==> config.mk <==
export PLATFORM = asap7
export DESIGN_NAME = pipeline_stall_controller_flat
export DESIGN_NICKNAME = d
export VERILOG_FILES = /design/src/rtl/pipeline_ctrl_pkg.sv /design/src/rtl/pipeline_stall_controller_if.sv /design/src/rtl/sat_counter.sv /design/src/rtl/pipeline_stall_controller.sv /design/src/flat_wrapper.sv
export SDC_FILE = /design/constraint.sdc
export NUM_CORES = 1
export LEC_CHECK = 0
export BUFFER_PORTS_ARGS = -buffer_cell BUFx2_ASAP7_75t_R
export CAP_MARGIN = 20
export CORE_MARGIN = 1
export CORE_UTILIZATION = 40
export CORNER = WC
export CTS_BUF_LIST = BUFx2_ASAP7_75t_R
export CTS_CLUSTER_DIAMETER = 25
export DETAILED_ROUTE_END_ITERATION = 8
export HOLD_SLACK_MARGIN = 12.0
export PLACE_DENSITY = 0.63
export SETUP_SLACK_MARGIN = 10.0
export SLEW_MARGIN = 20
export SYNTH_ARGS = -nofsm -noshare
export SYNTH_HDL_FRONTEND = slang
export SYNTH_SLANG_ARGS = --single-unit
==> constraint.sdc <==
# times in ps, capacitances in fF
create_clock -name clk -period 564 [get_ports clk]
set_input_delay 112.8 -clock clk [delete_from_list [all_inputs] [get_ports clk]]
set_output_delay 112.8 -clock clk [all_outputs]
set_load 0.5 [all_outputs]
==> src/rtl/pipeline_ctrl_pkg.sv <==
// Shared types and defaults for the pipeline stall/flush sequencer.
// Holds the FSM encoding, the packed control bundle and the RUN-priority helper.
package pipeline_ctrl_pkg;

  localparam int STATE_W         = 2;
  localparam int WAIT_W          = 10;
  localparam int DEF_MEM_TIMEOUT = 64;
  localparam int DEF_CNT_W       = 16;

  typedef enum logic [STATE_W-1:0] {
    ST_RUN      = 2'd0,
    ST_MEM_WAIT = 2'd1,
    ST_TIMEOUT  = 2'd2
  } ctrl_state_t;

  typedef struct packed {
    logic freeze_pc;
    logic freeze_if_id;
    logic bubble_id_exe;
    logic flush_if_id;
    logic freeze_all;
  } ctrl_out_t;

  // Branch beats hazard: the hazarding instruction is squashed by the flush.
  function automatic ctrl_out_t run_priority(input logic branch_taken,
                                             input logic hazard_detected);
    ctrl_out_t c;
    c = '0;
    if (branch_taken) begin
      c.flush_if_id   = 1'b1;
      c.bubble_id_exe = 1'b1;
    end else if (hazard_detected) begin
      c.freeze_pc     = 1'b1;
      c.freeze_if_id  = 1'b1;
      c.bubble_id_exe = 1'b1;
    end
    return c;
  endfunction

endpackage

==> src/rtl/pipeline_stall_controller_if.sv <==
// Bundle of hazard/branch/SRAM inputs and freeze/flush/debug outputs.
// Handshake: a MEM access is outstanding while mem_req=1 and completes in the
// first cycle that also has sram_ready=1; mem_req stays high through that cycle.
interface pipeline_stall_controller_if #(
  parameter int CNT_W = 16
);
  logic             hazard_detected;
  logic             branch_taken;
  logic             mem_req;
  logic             sram_ready;
  logic             stat_clr;
  logic             freeze_pc;
  logic             freeze_if_id;
  logic             bubble_id_exe;
  logic             flush_if_id;
  logic             freeze_all;
  logic             mem_timeout;
  logic [CNT_W-1:0] stall_count;
  logic [1:0]       ctrl_state;

  modport master (
    output hazard_detected, branch_taken, mem_req, sram_ready, stat_clr,
    input  freeze_pc, freeze_if_id, bubble_id_exe, flush_if_id, freeze_all,
    input  mem_timeout, stall_count, ctrl_state
  );

  modport slave (
    input  hazard_detected, branch_taken, mem_req, sram_ready, stat_clr,
    output freeze_pc, freeze_if_id, bubble_id_exe, flush_if_id, freeze_all,
    output mem_timeout, stall_count, ctrl_state
  );
endinterface

==> src/rtl/sat_counter.sv <==
// Saturating up-counter with synchronous active-low reset and clear.
// Clear wins over increment; the count sticks at all-ones.
module sat_counter #(
  parameter int W = 16
) (
  input  logic         clk,
  input  logic         rst,
  input  logic         clr,
  input  logic         inc,
  output logic [W-1:0] count
);

  always_ff @(posedge clk) begin
    if (!rst || clr) begin
      count <= '0;
    end else if (inc && (count != '1)) begin
      count <= count + 1'b1;
    end
  end

endmodule

==> src/rtl/pipeline_stall_controller.sv <==
// Stall/flush sequencer for the 5-stage pipeline: Mealy freeze/flush/bubble
// controls, SRAM wait watchdog and a saturating stall-cycle counter.
module pipeline_stall_controller
  import pipeline_ctrl_pkg::*;
#(
  parameter int MEM_TIMEOUT = DEF_MEM_TIMEOUT,
  parameter int CNT_W       = DEF_CNT_W
) (
  input logic                        clk,
  input logic                        rst,
  pipeline_stall_controller_if.slave bus
);

  localparam logic [WAIT_W-1:0] TIMEOUT_LIM = WAIT_W'(MEM_TIMEOUT);

  ctrl_state_t       state, state_next;
  logic [WAIT_W-1:0] wait_cnt, wait_next, cur_wait;
  logic              mem_timeout_q;
  ctrl_out_t         ctl;
  logic [CNT_W-1:0]  stall_count;

  always_ff @(posedge clk) begin
    if (!rst) begin
      state         <= ST_RUN;
      wait_cnt      <= '0;
      mem_timeout_q <= 1'b0;
    end else begin
      state    <= state_next;
      wait_cnt <= wait_next;
      if (state_next == ST_TIMEOUT) begin
        mem_timeout_q <= 1'b1;
      end
    end
  end

  // cur_wait is the ordinal of the current not-ready cycle within the access.
  always_comb begin
    state_next = state;
    wait_next  = wait_cnt;
    ctl        = '0;
    cur_wait   = wait_cnt + 1'b1;
    case (state)
      ST_RUN: begin
        if (bus.mem_req && !bus.sram_ready) begin
          ctl.freeze_all = 1'b1;
          if (TIMEOUT_LIM <= 1) begin
            state_next = ST_TIMEOUT;
            wait_next  = '0;
          end else begin
            state_next = ST_MEM_WAIT;
            wait_next  = WAIT_W'(1);
          end
        end else begin
          ctl = run_priority(bus.branch_taken, bus.hazard_detected);
        end
      end
      ST_MEM_WAIT: begin
        if (!bus.sram_ready) begin
          ctl.freeze_all = 1'b1;
          if (cur_wait >= TIMEOUT_LIM) begin
            state_next = ST_TIMEOUT;
            wait_next  = '0;
          end else begin
            wait_next = cur_wait;
          end
        end else begin
          // Completion cycle: mem_req is still high but must not re-arm the wait.
          ctl        = run_priority(bus.branch_taken, bus.hazard_detected);
          state_next = ST_RUN;
          wait_next  = '0;
        end
      end
      ST_TIMEOUT: begin
        ctl.freeze_all = 1'b1;
      end
      default: begin
        state_next = ST_RUN;
        wait_next  = '0;
      end
    endcase

    if (ctl.freeze_all) begin
      ctl.freeze_pc     = 1'b1;
      ctl.freeze_if_id  = 1'b1;
      ctl.bubble_id_exe = 1'b0;
      ctl.flush_if_id   = 1'b0;
    end

    if (!rst) begin
      ctl = '0;
    end
  end

  sat_counter #(.W(CNT_W)) u_stall_cnt (
    .clk   (clk),
    .rst   (rst),
    .clr   (bus.stat_clr),
    .inc   (ctl.freeze_pc),
    .count (stall_count)
  );

  assign bus.freeze_pc     = ctl.freeze_pc;
  assign bus.freeze_if_id  = ctl.freeze_if_id;
  assign bus.bubble_id_exe = ctl.bubble_id_exe;
  assign bus.flush_if_id   = ctl.flush_if_id;
  assign bus.freeze_all    = ctl.freeze_all;
  assign bus.mem_timeout   = mem_timeout_q;
  assign bus.stall_count   = stall_count;
  assign bus.ctrl_state    = state;

endmodule

==> src/flat_wrapper.sv <==
// flat-port wrapper written by rule: the top's interface ports become plain ports
module pipeline_stall_controller_flat import pipeline_ctrl_pkg::*;
#(
  parameter int MEM_TIMEOUT = DEF_MEM_TIMEOUT,
  parameter int CNT_W       = DEF_CNT_W
)
  (clk, rst, bus_hazard_detected, bus_branch_taken, bus_mem_req, bus_sram_ready, bus_stat_clr, bus_freeze_pc, bus_freeze_if_id, bus_bubble_id_exe, bus_flush_if_id, bus_freeze_all, bus_mem_timeout, bus_stall_count, bus_ctrl_state);
  pipeline_stall_controller_if #(.CNT_W(CNT_W)) bus_i ();
  input logic clk;
  input logic rst;
  input wire logic [$bits(bus_i.hazard_detected)-1:0] bus_hazard_detected;
  input wire logic [$bits(bus_i.branch_taken)-1:0] bus_branch_taken;
  input wire logic [$bits(bus_i.mem_req)-1:0] bus_mem_req;
  input wire logic [$bits(bus_i.sram_ready)-1:0] bus_sram_ready;
  input wire logic [$bits(bus_i.stat_clr)-1:0] bus_stat_clr;
  output wire logic [$bits(bus_i.freeze_pc)-1:0] bus_freeze_pc;
  output wire logic [$bits(bus_i.freeze_if_id)-1:0] bus_freeze_if_id;
  output wire logic [$bits(bus_i.bubble_id_exe)-1:0] bus_bubble_id_exe;
  output wire logic [$bits(bus_i.flush_if_id)-1:0] bus_flush_if_id;
  output wire logic [$bits(bus_i.freeze_all)-1:0] bus_freeze_all;
  output wire logic [$bits(bus_i.mem_timeout)-1:0] bus_mem_timeout;
  output wire logic [$bits(bus_i.stall_count)-1:0] bus_stall_count;
  output wire logic [$bits(bus_i.ctrl_state)-1:0] bus_ctrl_state;
  assign bus_i.hazard_detected = bus_hazard_detected;
  assign bus_i.branch_taken = bus_branch_taken;
  assign bus_i.mem_req = bus_mem_req;
  assign bus_i.sram_ready = bus_sram_ready;
  assign bus_i.stat_clr = bus_stat_clr;
  assign bus_freeze_pc = bus_i.freeze_pc;
  assign bus_freeze_if_id = bus_i.freeze_if_id;
  assign bus_bubble_id_exe = bus_i.bubble_id_exe;
  assign bus_flush_if_id = bus_i.flush_if_id;
  assign bus_freeze_all = bus_i.freeze_all;
  assign bus_mem_timeout = bus_i.mem_timeout;
  assign bus_stall_count = bus_i.stall_count;
  assign bus_ctrl_state = bus_i.ctrl_state;
  pipeline_stall_controller #(.MEM_TIMEOUT(MEM_TIMEOUT), .CNT_W(CNT_W)) u_core (.clk(clk), .rst(rst), .bus(bus_i));
endmodule
==> results.toml, run 1 <==
[sta]
setup_tns_ps = 0
maxSlewViolCount = 0
fin_crit_sh_pct = 93.9
timing_hold_violations_final = 0
rsz0062_at_grt = "false"
skew_ps = 8.75
maxSlewHeadroom_pct = 53.8
tightest_slew_ps = 148
setup_viol = 0
finalCriticalPeriod_ps = 530
fmax_mhz = 1890

[yosys]
synth_cell_types = 28
synth_top_area_share_pct = 35.4
netlist_area_um2 = 20.6
yosys-top-cells-area = "DFFHQNx1, AND3x1, AO21x1"
synth_fp_nets = 177
synthCells = 170
synth_seq_area_share_pct = 35.4
synth.ff_latch_count = 25
synth_top_area_cell = "DFFHQNx1"
ys.flop_type = "DFFHQNx1"
yosys.cell_count.top_type = "INVx1"
avgSynthCellArea_um2 = 0.121
synth_common_cells = "INVx1, DFFHQNx1, AND3x1, AO21x1, OR3x1"
synthArstFlopShare_pct = 0
yosys_warnings = 1

[worst_setup_path]
crit_chain = "OA21x2 -> INVx1 -> AO21x1 -> INVx2 -> BUFx2"
critPathBufInv = 3
cp_top_family = "flip-flops"
required_ps = 451
slowest_stage = "DFFHQNx1"
path_depth = 5
crit_fanout = 8
crit_path_start_kind = "flop"
cp-startpoint = "u_core.bus.ctrl_state[1]"
rr_worst_depth = 5
reg2reg_from = "u_core.u_stall_cnt.count[1]"
cp.arrival_ps = 417
cpPeakStageDelay_ps = 133
endpoint_kind = "primary output"
critical_path_class = "flop to primary output"

[power]
combPwrFrac_pct = 10.9
intPower_mw = 0.0497
clockPowerShare_pct = 27.1
p_leak_nw = 291
vdd_ir_drop_max_v = 0.000853
cellPowerDensity_nw_per_um2 = 2850
sw_frac_of_total_pct = 26.6
power_frac_seq_pct = 62.0
switching_power_mw = 0.0181

[route]
ant_nets = 0
m3_wirelength_um = 233
post_drt_wl_per_cell_um = 1.73
drtIter0Drc = 24
dr.pass1.iters = 3
vias_per_cell = 6.63
drc = 0
drt-total-wl_um = 430
wl_m2_um = 145
vias = 1651
wl_m4_um = 32

[min_path]
min_path_cells = 3
hp-start = "bus_sram_ready"
hp-class = "input port to flop"

[global_route]
grt_max_degree = 16
grt.total_usage_pct = 6.41
grt_pass1_vias = 1652
grt_pass1_wl_um = 718
overflow = 0

[cells_and_area]
final_cells = 249
num_antenna_cells = 0
nNetsFinal = 205
drive_gt1_share_pct = 32.0
area_growth_pct = 15.9

[floorplanning]
core_um2 = 50.0
die_w_um = 9.17
die_area_um2 = 84.2
start_util_pct = 41.1
fp-row-count = 26
top_level_ports = 31
dieHeight_um = 9.17

[cts]
cts_tree = "done"
h-tree-depth = 1
postCtsHoldBufs = 0
root_buffer = "BUFx2"
clk_path_buf_depth = 2
cts_setup_buffers = 0
numCtsBuffers = 3
worstSkewPairLatency_ps = 77
cts_sinks = 25
postCtsResizedCells = 0
clkTransAtPathRegs_ps = 72

[place]
gp_congestion = 0.518
place.port_buffers = 30
hpwl_um = 333
dpl.cell_count = 245

[run_status]
status = "completed"

[job]
max_cap_violations = 0
-- per-layer routing --
layer / up-vias / part of all wire (%) / GRT usage, %
M1: 655 / - / -
M2: 880 / 34 / 11.9
M3: 91 / 54 / 14.6
M4: 25 / 7.4 / 1.96
M5: 0 / 4.2 / 2.20
M6: 0 / 0 / 0
M7: - / 0 / 0
-- registers in the layout, indices dropped and copies added (netlist names) --
register	flops
u_core.u_stall_cnt.count	16
u_core.wait_cnt	6
u_core.bus.ctrl_state	2
u_core.bus.mem_timeout	1
-- power by group through the flow --
stage	clock network [mW]	logic (mW)	registers, mW
floorplan	0	0.00528	0.0438
global placement	0	0.00733	0.0439
detailed placement	0	0.00741	0.0439
CTS	0.0188	0.00743	0.0422
global route	0.0197	0.00781	0.0423
finish	0.0185	0.00742	0.0422
-- logic make-up after synthesis --
family | count (synthesis) | share of synthesized area, %
simple gates | 67 | 31.2
compound gates | 40 | 22.3
buf+inv | 37 | 10.3
flops | 25 | 35.4
xor+xnor | 1 | 0.779
-- worst min-delay path: cells and delay by family --
kind | cells | cell delay (ps)
AOI/OAI and AO/OA | 1 | 16
buffers and inverters | 1 | 25
and+or+nand+nor | 1 | 27
-- stage by stage --
step	worst slack (ps)	area [um^2]	hold slack, ps	util (%)	power (mW)
floorplan	113	20.6	87.5	-	0.0491
global placement	81.9	23.6	92.2	47.1	0.0512
detailed placement	72.5	23.6	92.7	47.1	0.0513
CTS	35.5	23.9	70.5	47.7	0.0685
global route	17.3	23.9	69.4	47.7	0.0698
finish	34.5	23.9	72.0	47.7	0.0681
-- placed cells by master (no fill, tap or decap), types with 4 or more instances in the layout --
master	instances
AO21x1	16
OR3x1	12
DFFHQNx1	25
INVx1	26
AND4x1	4
OA21x2	6
OR4x2	6
NOR2x1	4
AND3x1	16
AND2x2	4
NAND2x1	6
OAI21x1	5
OA211x2	4
BUFx2	35
OR4x1	8
-- layout make-up --
type,count,area [um^2]
well taps,52,1.52
flip-flops and latches,25,7.29
multi-input cells,108,11.2
inverters,28,1.25
clock buffers,3,0.219
fillers,283,26.2
clock inverters,1,0.0875
repair buffers,32,2.33
-- final timing paths --
path,to,slack [ps]
max reg2reg,u_core.u_stall_cnt.count[6],64
min,u_core.bus.ctrl_state[1],72
min reg2reg,u_core.u_stall_cnt.count[15],91
max,bus_freeze_pc,34
Note: power is estimated with default switching activity, not from simulation.
==> inputs of run 2 (changes only) <==
- CELL_PAD_IN_SITES_DETAIL_PLACEMENT: unset -> 1
- CELL_PAD_IN_SITES_GLOBAL_PLACEMENT: unset -> 1
- CORE_UTILIZATION: 40 -> 43
- PLACE_DENSITY: 0.63 -> 0.82
==> run 2 against run 1 <==
  * Global-route usage up 0.79 points
  * Non-clock buffer count unchanged
  * Sequential share of layout area up 0.094 points
  * Critical path depth unchanged
  * Combinational power up 1%
  * Critical path type unchanged
  * Highest routed layer unchanged
==> results.toml, run 2 (synthesized netlist as in run 1, its figures left out) <==
[cts]
root_buffer = "BUFx2"
h-tree-depth = 1
cts_tree = "done"
cts_setup_buffers = 0
clkTransAtPathRegs_ps = 66
worstSkewPairLatency_ps = 74
cts_sinks = 25
clk_path_buf_depth = 2
numCtsBuffers = 3
postCtsHoldBufs = 0
postCtsResizedCells = 0

[min_path]
hold_end = "u_core.bus.ctrl_state[1]"
min_path_cells = 3
hp-class = "input port to flop"
hp-start = "bus_sram_ready"

[global_route]
grt.total_usage_pct = 7.20
overflow = 0
grt_pass1_vias = 1636
grt_pass1_wl_um = 734
grt_max_degree = 14

[worst_setup_path]
critical_path_class = "flop to primary output"
reg2reg_from = "u_core.u_stall_cnt.count[1]"
cp.arrival_ps = 409
rr_worst_depth = 5
endpoint_kind = "primary output"
crit_fanout = 8
crit_path_start_kind = "flop"
reg2reg_setup_slack_ps = 53
required_ps = 451
r2r_end = "u_core.u_stall_cnt.count[6]"

[route]
dr.pass1.iters = 2
wl_m2_um = 182
drt-total-wl_um = 459
m3_wirelength_um = 227
post_drt_wl_per_cell_um = 1.86
drc = 0
ant_nets = 0
vias = 1603
wl_m4_um = 35
vias_per_cell = 6.49
drtIter0Drc = 56

[sta]
fmax_mhz = 1920
skew_ps = 7.88
setup_viol = 0
maxSlewHeadroom_pct = 51.6
finalCriticalPeriod_ps = 522
timing_hold_violations_final = 0
worst_slack_ps = 42.0
tightest_slew_ps = 155
setup_tns_ps = 0
fin_crit_sh_pct = 92.6
rsz0062_at_grt = "false"
maxSlewViolCount = 0

[floorplanning]
start_util_pct = 44.5
fp-row-count = 25
top_level_ports = 31
die_area_um2 = 79.5
die_w_um = 8.92
core_um2 = 46.3
dieHeight_um = 8.92

[cells_and_area]
final_cells = 247
num-fill-cells = 347
final_cell_mix = "BUFx2, INVx1, DFFHQNx1"
final_core_util_pct = 51.4
drive_gt1_share_pct = 32.0
largest_reg_flops = 16
layout_commonest_cell = "BUFx2"
top_register = "u_core.u_stall_cnt.count"
num_antenna_cells = 0
area_growth_pct = 15.6
nNetsFinal = 205

[power]
vdd_ir_drop_max_v = 0.000881
cellPowerDensity_nw_per_um2 = 2840
p_leak_nw = 291

[place]
dpl.cell_count = 243
dp_slack_ps = 69.7
gp_congestion = 0.511
place.port_buffers = 30
hpwl_um = 357

[run_status]
status = "completed"

[job]
max_cap_violations = 0
[run 2: changes by cell type in the layout (fill, tap and decap cells not counted)]
cell | before | now
BUFx2 | 35 | 36
INVx4 | 1 | 0
[run 2: final cells by class]
cell class / instances / area [um^2] / area share, %
clock buffers: 4 / 0.292 / 1.23
inverters: 28 / 1.25 / 5.27
multi-input cells: 108 / 11.2 / 46.9
flip-flops and latches: 25 / 7.29 / 30.6
well taps: 50 / 1.46 / 6.13
repair buffers: 32 / 2.33 / 9.80
[run 2: worst max-delay path by stage]
stage                                           start                           to
after floorplan           u_core.u_stall_cnt.count[1]  u_core.u_stall_cnt.count[6]
after global placement    u_core.u_stall_cnt.count[1]  u_core.u_stall_cnt.count[6]
after detailed placement  u_core.u_stall_cnt.count[1]  u_core.u_stall_cnt.count[6]
after CTS                    u_core.bus.ctrl_state[1]             bus_freeze_if_id
after global routing         u_core.bus.ctrl_state[1]             bus_freeze_if_id
final                        u_core.bus.ctrl_state[1]             bus_freeze_if_id
[run 2: power by group]
group | switching, mW | leakage (nW) | internal (mW) | total [mW]
clock | 0.0122 | 3.77 | 0.00565 | 0.0179
combinational | 0.00428 | 224 | 0.00299 | 0.00750
sequential | 0.000564 | 63.2 | 0.0415 | 0.0421
total | 0.0171 | 291 | 0.0501 | 0.0675
[run 2: per-layer routing]
layer  track usage, %  up-vias  part of all wire (%)
M1                  -      655                     -
M2               15.3      859                    40
M3               15.1       73                    49
M4               2.41       16                   7.6
M5               1.98        0                   2.8
M6                  0        0                     0
M7                  0        -                     0
[run 2: critical path, cell delays in order (launching register included)]
cell      delay (ps)
DFFHQNx1         129
OA21x2            59
INVx1             33
AO21x1            47
INVx2             30
BUFx2             36
[run 2: stage by stage]
step / hold WS, ps / cell area, um^2 / total power [mW]
finish: 79.7 / 23.8 / 0.0675
detailed placement: 92.5 / 23.5 / 0.0514
floorplan: 87.5 / 20.6 / 0.0491
global route: 79.2 / 23.8 / 0.0692
CTS: 79.9 / 23.8 / 0.0679
global placement: 90.9 / 23.5 / 0.0512
==> inputs of run 3 (changes only) <==
- CORE_MARGIN: 1 -> 0.5
- CTS_CLUSTER_SIZE: unset -> 24
- PLACE_DENSITY: 0.82 -> 0.81
- SYNTH_HIERARCHICAL: unset -> 1
- SYNTH_MINIMUM_KEEP_SIZE: unset -> 0
==> run 3 against run 2 <==
  * Clock power barely moved
  * Largest power group unchanged
  * Cell count did not move
  * Highest routed layer unchanged
  * Flip-flop and latch count did not move
  * Core utilization fell by 2.6 points
  * Sequential share of layout area fell by 0.29 points
  * Hold slack got worse by 4.6 ps
==> results.toml, run 3 <==
[run_status]
status = "completed"

[worst_setup_path]
required_ps = 451
critical_path_class = "flop to primary output"
endpoint_kind = "primary output"
crit_fanout = 8
crit_path_start_kind = "flop"
cp.arrival_ps = 420

[yosys]
ys.flop_type = "DFFHQNx1"
synthAdderAreaFrac_pct = 0
netlist_area_um2 = 21.7
synth_top_area_cell = "DFFHQNx1"
yosys.cell_count.top_type = "DFFHQNx1"
yosys-top-cells-area = "DFFHQNx1, OA21x2, BUFx6f"
synth_compound_area_share_pct = 22.1
yosys.area_share.simple_pct = 30.0
synth_seq_area_share_pct = 33.6
synth_fp_nets = 181
synthCells = 174
synthArstFlopShare_pct = 0
synth-xor-area-share_pct = 0
synth_cell_types = 28
synth.ff_latch_count = 25
synth_top_area_share_pct = 33.6
avgSynthCellArea_um2 = 0.125
yosys_warnings = 34
synth_comb_area_leader = "simple AND/OR/NAND/NOR gates"
synth_common_cells = "DFFHQNx1, INVx1, OA21x2"

[cells_and_area]
top_register = "u_core/u_stall_cnt/count"
nNetsFinal = 203
final_cells = 247
stdcell_area_um2 = 24.1
layout_commonest_cell = "BUFx2"
drive_gt1_share_pct = 39.0
final_core_util_pct = 48.8
area_growth_pct = 10.8
num_antenna_cells = 0
final_cell_mix = "BUFx2, INVx1, DFFHQNx1"
largest_reg_flops = 16

[route]
wl_m4_um = 24
m3_wirelength_um = 219
dr.pass1.iters = 2
drtIter0Drc = 32
wl_m2_um = 161
ant_nets = 0
post_drt_wl_per_cell_um = 1.70
drt-total-wl_um = 420
vias = 1582
vias_per_cell = 6.40
drc = 0
maxUsedRoutingLayer = "M5"

[floorplanning]
die_area_um2 = 65.7
top_level_ports = 31
die_w_um = 8.11
start_util_pct = 44.1
core_um2 = 49.3
dieHeight_um = 8.11
fp-row-count = 26

[place]
gp_congestion = 0.503
dp_slack_ps = 49.9
dpl_cell_area_um2 = 23.8
dpl.cell_count = 243
place.port_buffers = 30
hpwl_um = 334

[cts]
worstSkewPairLatency_ps = 77
cts_sinks = 25
h-tree-depth = 1
numCtsBuffers = 3
clkTransAtPathRegs_ps = 72
clk_path_buf_depth = 2
root_buffer = "BUFx2"
postCtsHoldBufs = 0
cts_tree = "done"

[sta]
maxSlewHeadroom_pct = 48.4
setup_tns_ps = 0
setup_viol = 0
fmax_mhz = 1880
rsz0062_at_grt = "false"
skew_ps = 9.73
tightest_slew_ps = 165
maxSlewViolCount = 0
timing_hold_violations_final = 0
worst_slack_ps = 31.4
fin_crit_sh_pct = 94.4
hold_ws_ps = 75.1
finalCriticalPeriod_ps = 533

[job]
max_cap_violations = 0

[power]
cellPowerDensity_nw_per_um2 = 2760
p_leak_nw = 301
totalPowerFinal_mw = 0.0665
vdd_ir_drop_max_v = 0.00102

[global_route]
grt_pass1_wl_um = 707
overflow = 0
grt_max_degree = 15
grt_pass1_vias = 1646
grt.total_usage_pct = 8.32

[min_path]
hp-class = "input port to flop"
==> run 3: timing repair <==
action | CTS | global route
endpoints found under the setup margin | 2 | 2
setup buffers | 0 | 1
hold endpoints to repair | 0 | 0
resized for setup | 1 | 0
==> run 3: area by class of cell <==
cell class              count  area [um^2]
repair buffers             33         2.41
multi-input cells         107         11.3
inverters                  26         1.24
clock inverters             1       0.0583
well taps                  52         1.52
clock buffers               3        0.219
flip-flops and latches     25         7.30
fillers                   343         25.2
==> run 3: kinds of logic after synthesis <==
family                 Yosys count
buffers and inverters           42
DFF                             25
AOI/OAI and AO/OA               43
and+or+nand+nor                 64
==> run 3: per-layer routing <==
layer / vias to the layer above / GRT usage (%)
M7: - / 0
M6: 0 / 0
M5: 0 / 3.08
M4: 25 / 1.75
M3: 76 / 17.9
M2: 833 / 17.4
M1: 648 / -
==> run 3: path summary, 6_finish.rpt <==
kind                            cells past startpoint                           end  slack, ps                          from
worst max-delay path                                5                 bus_freeze_pc         31      u_core/bus.ctrl_state[0]
worst min register to register                      1  u_core/u_stall_cnt/count[15]         84  u_core/u_stall_cnt/count[15]
worst max register to register                      8  u_core/u_stall_cnt/count[13]         40      u_core/bus.ctrl_state[0]
worst min-delay path                                2            u_core/wait_cnt[1]         75                           rst
==> run 3: report_power, final <==
part	internal [mW]	total, mW	switching [mW]
sequential	0.0415	0.0421	0.000575
combinational	0.00308	0.00670	0.00339
clock	0.00472	0.0177	0.0130
==> run 3: worst max-delay path: stages, from the launching register on <==
cell and delay (ps):
DFFHQNx2 130, INVx6 22, OA211x2 54, OA21x2 41, AO21x1 53, BUFx2 40
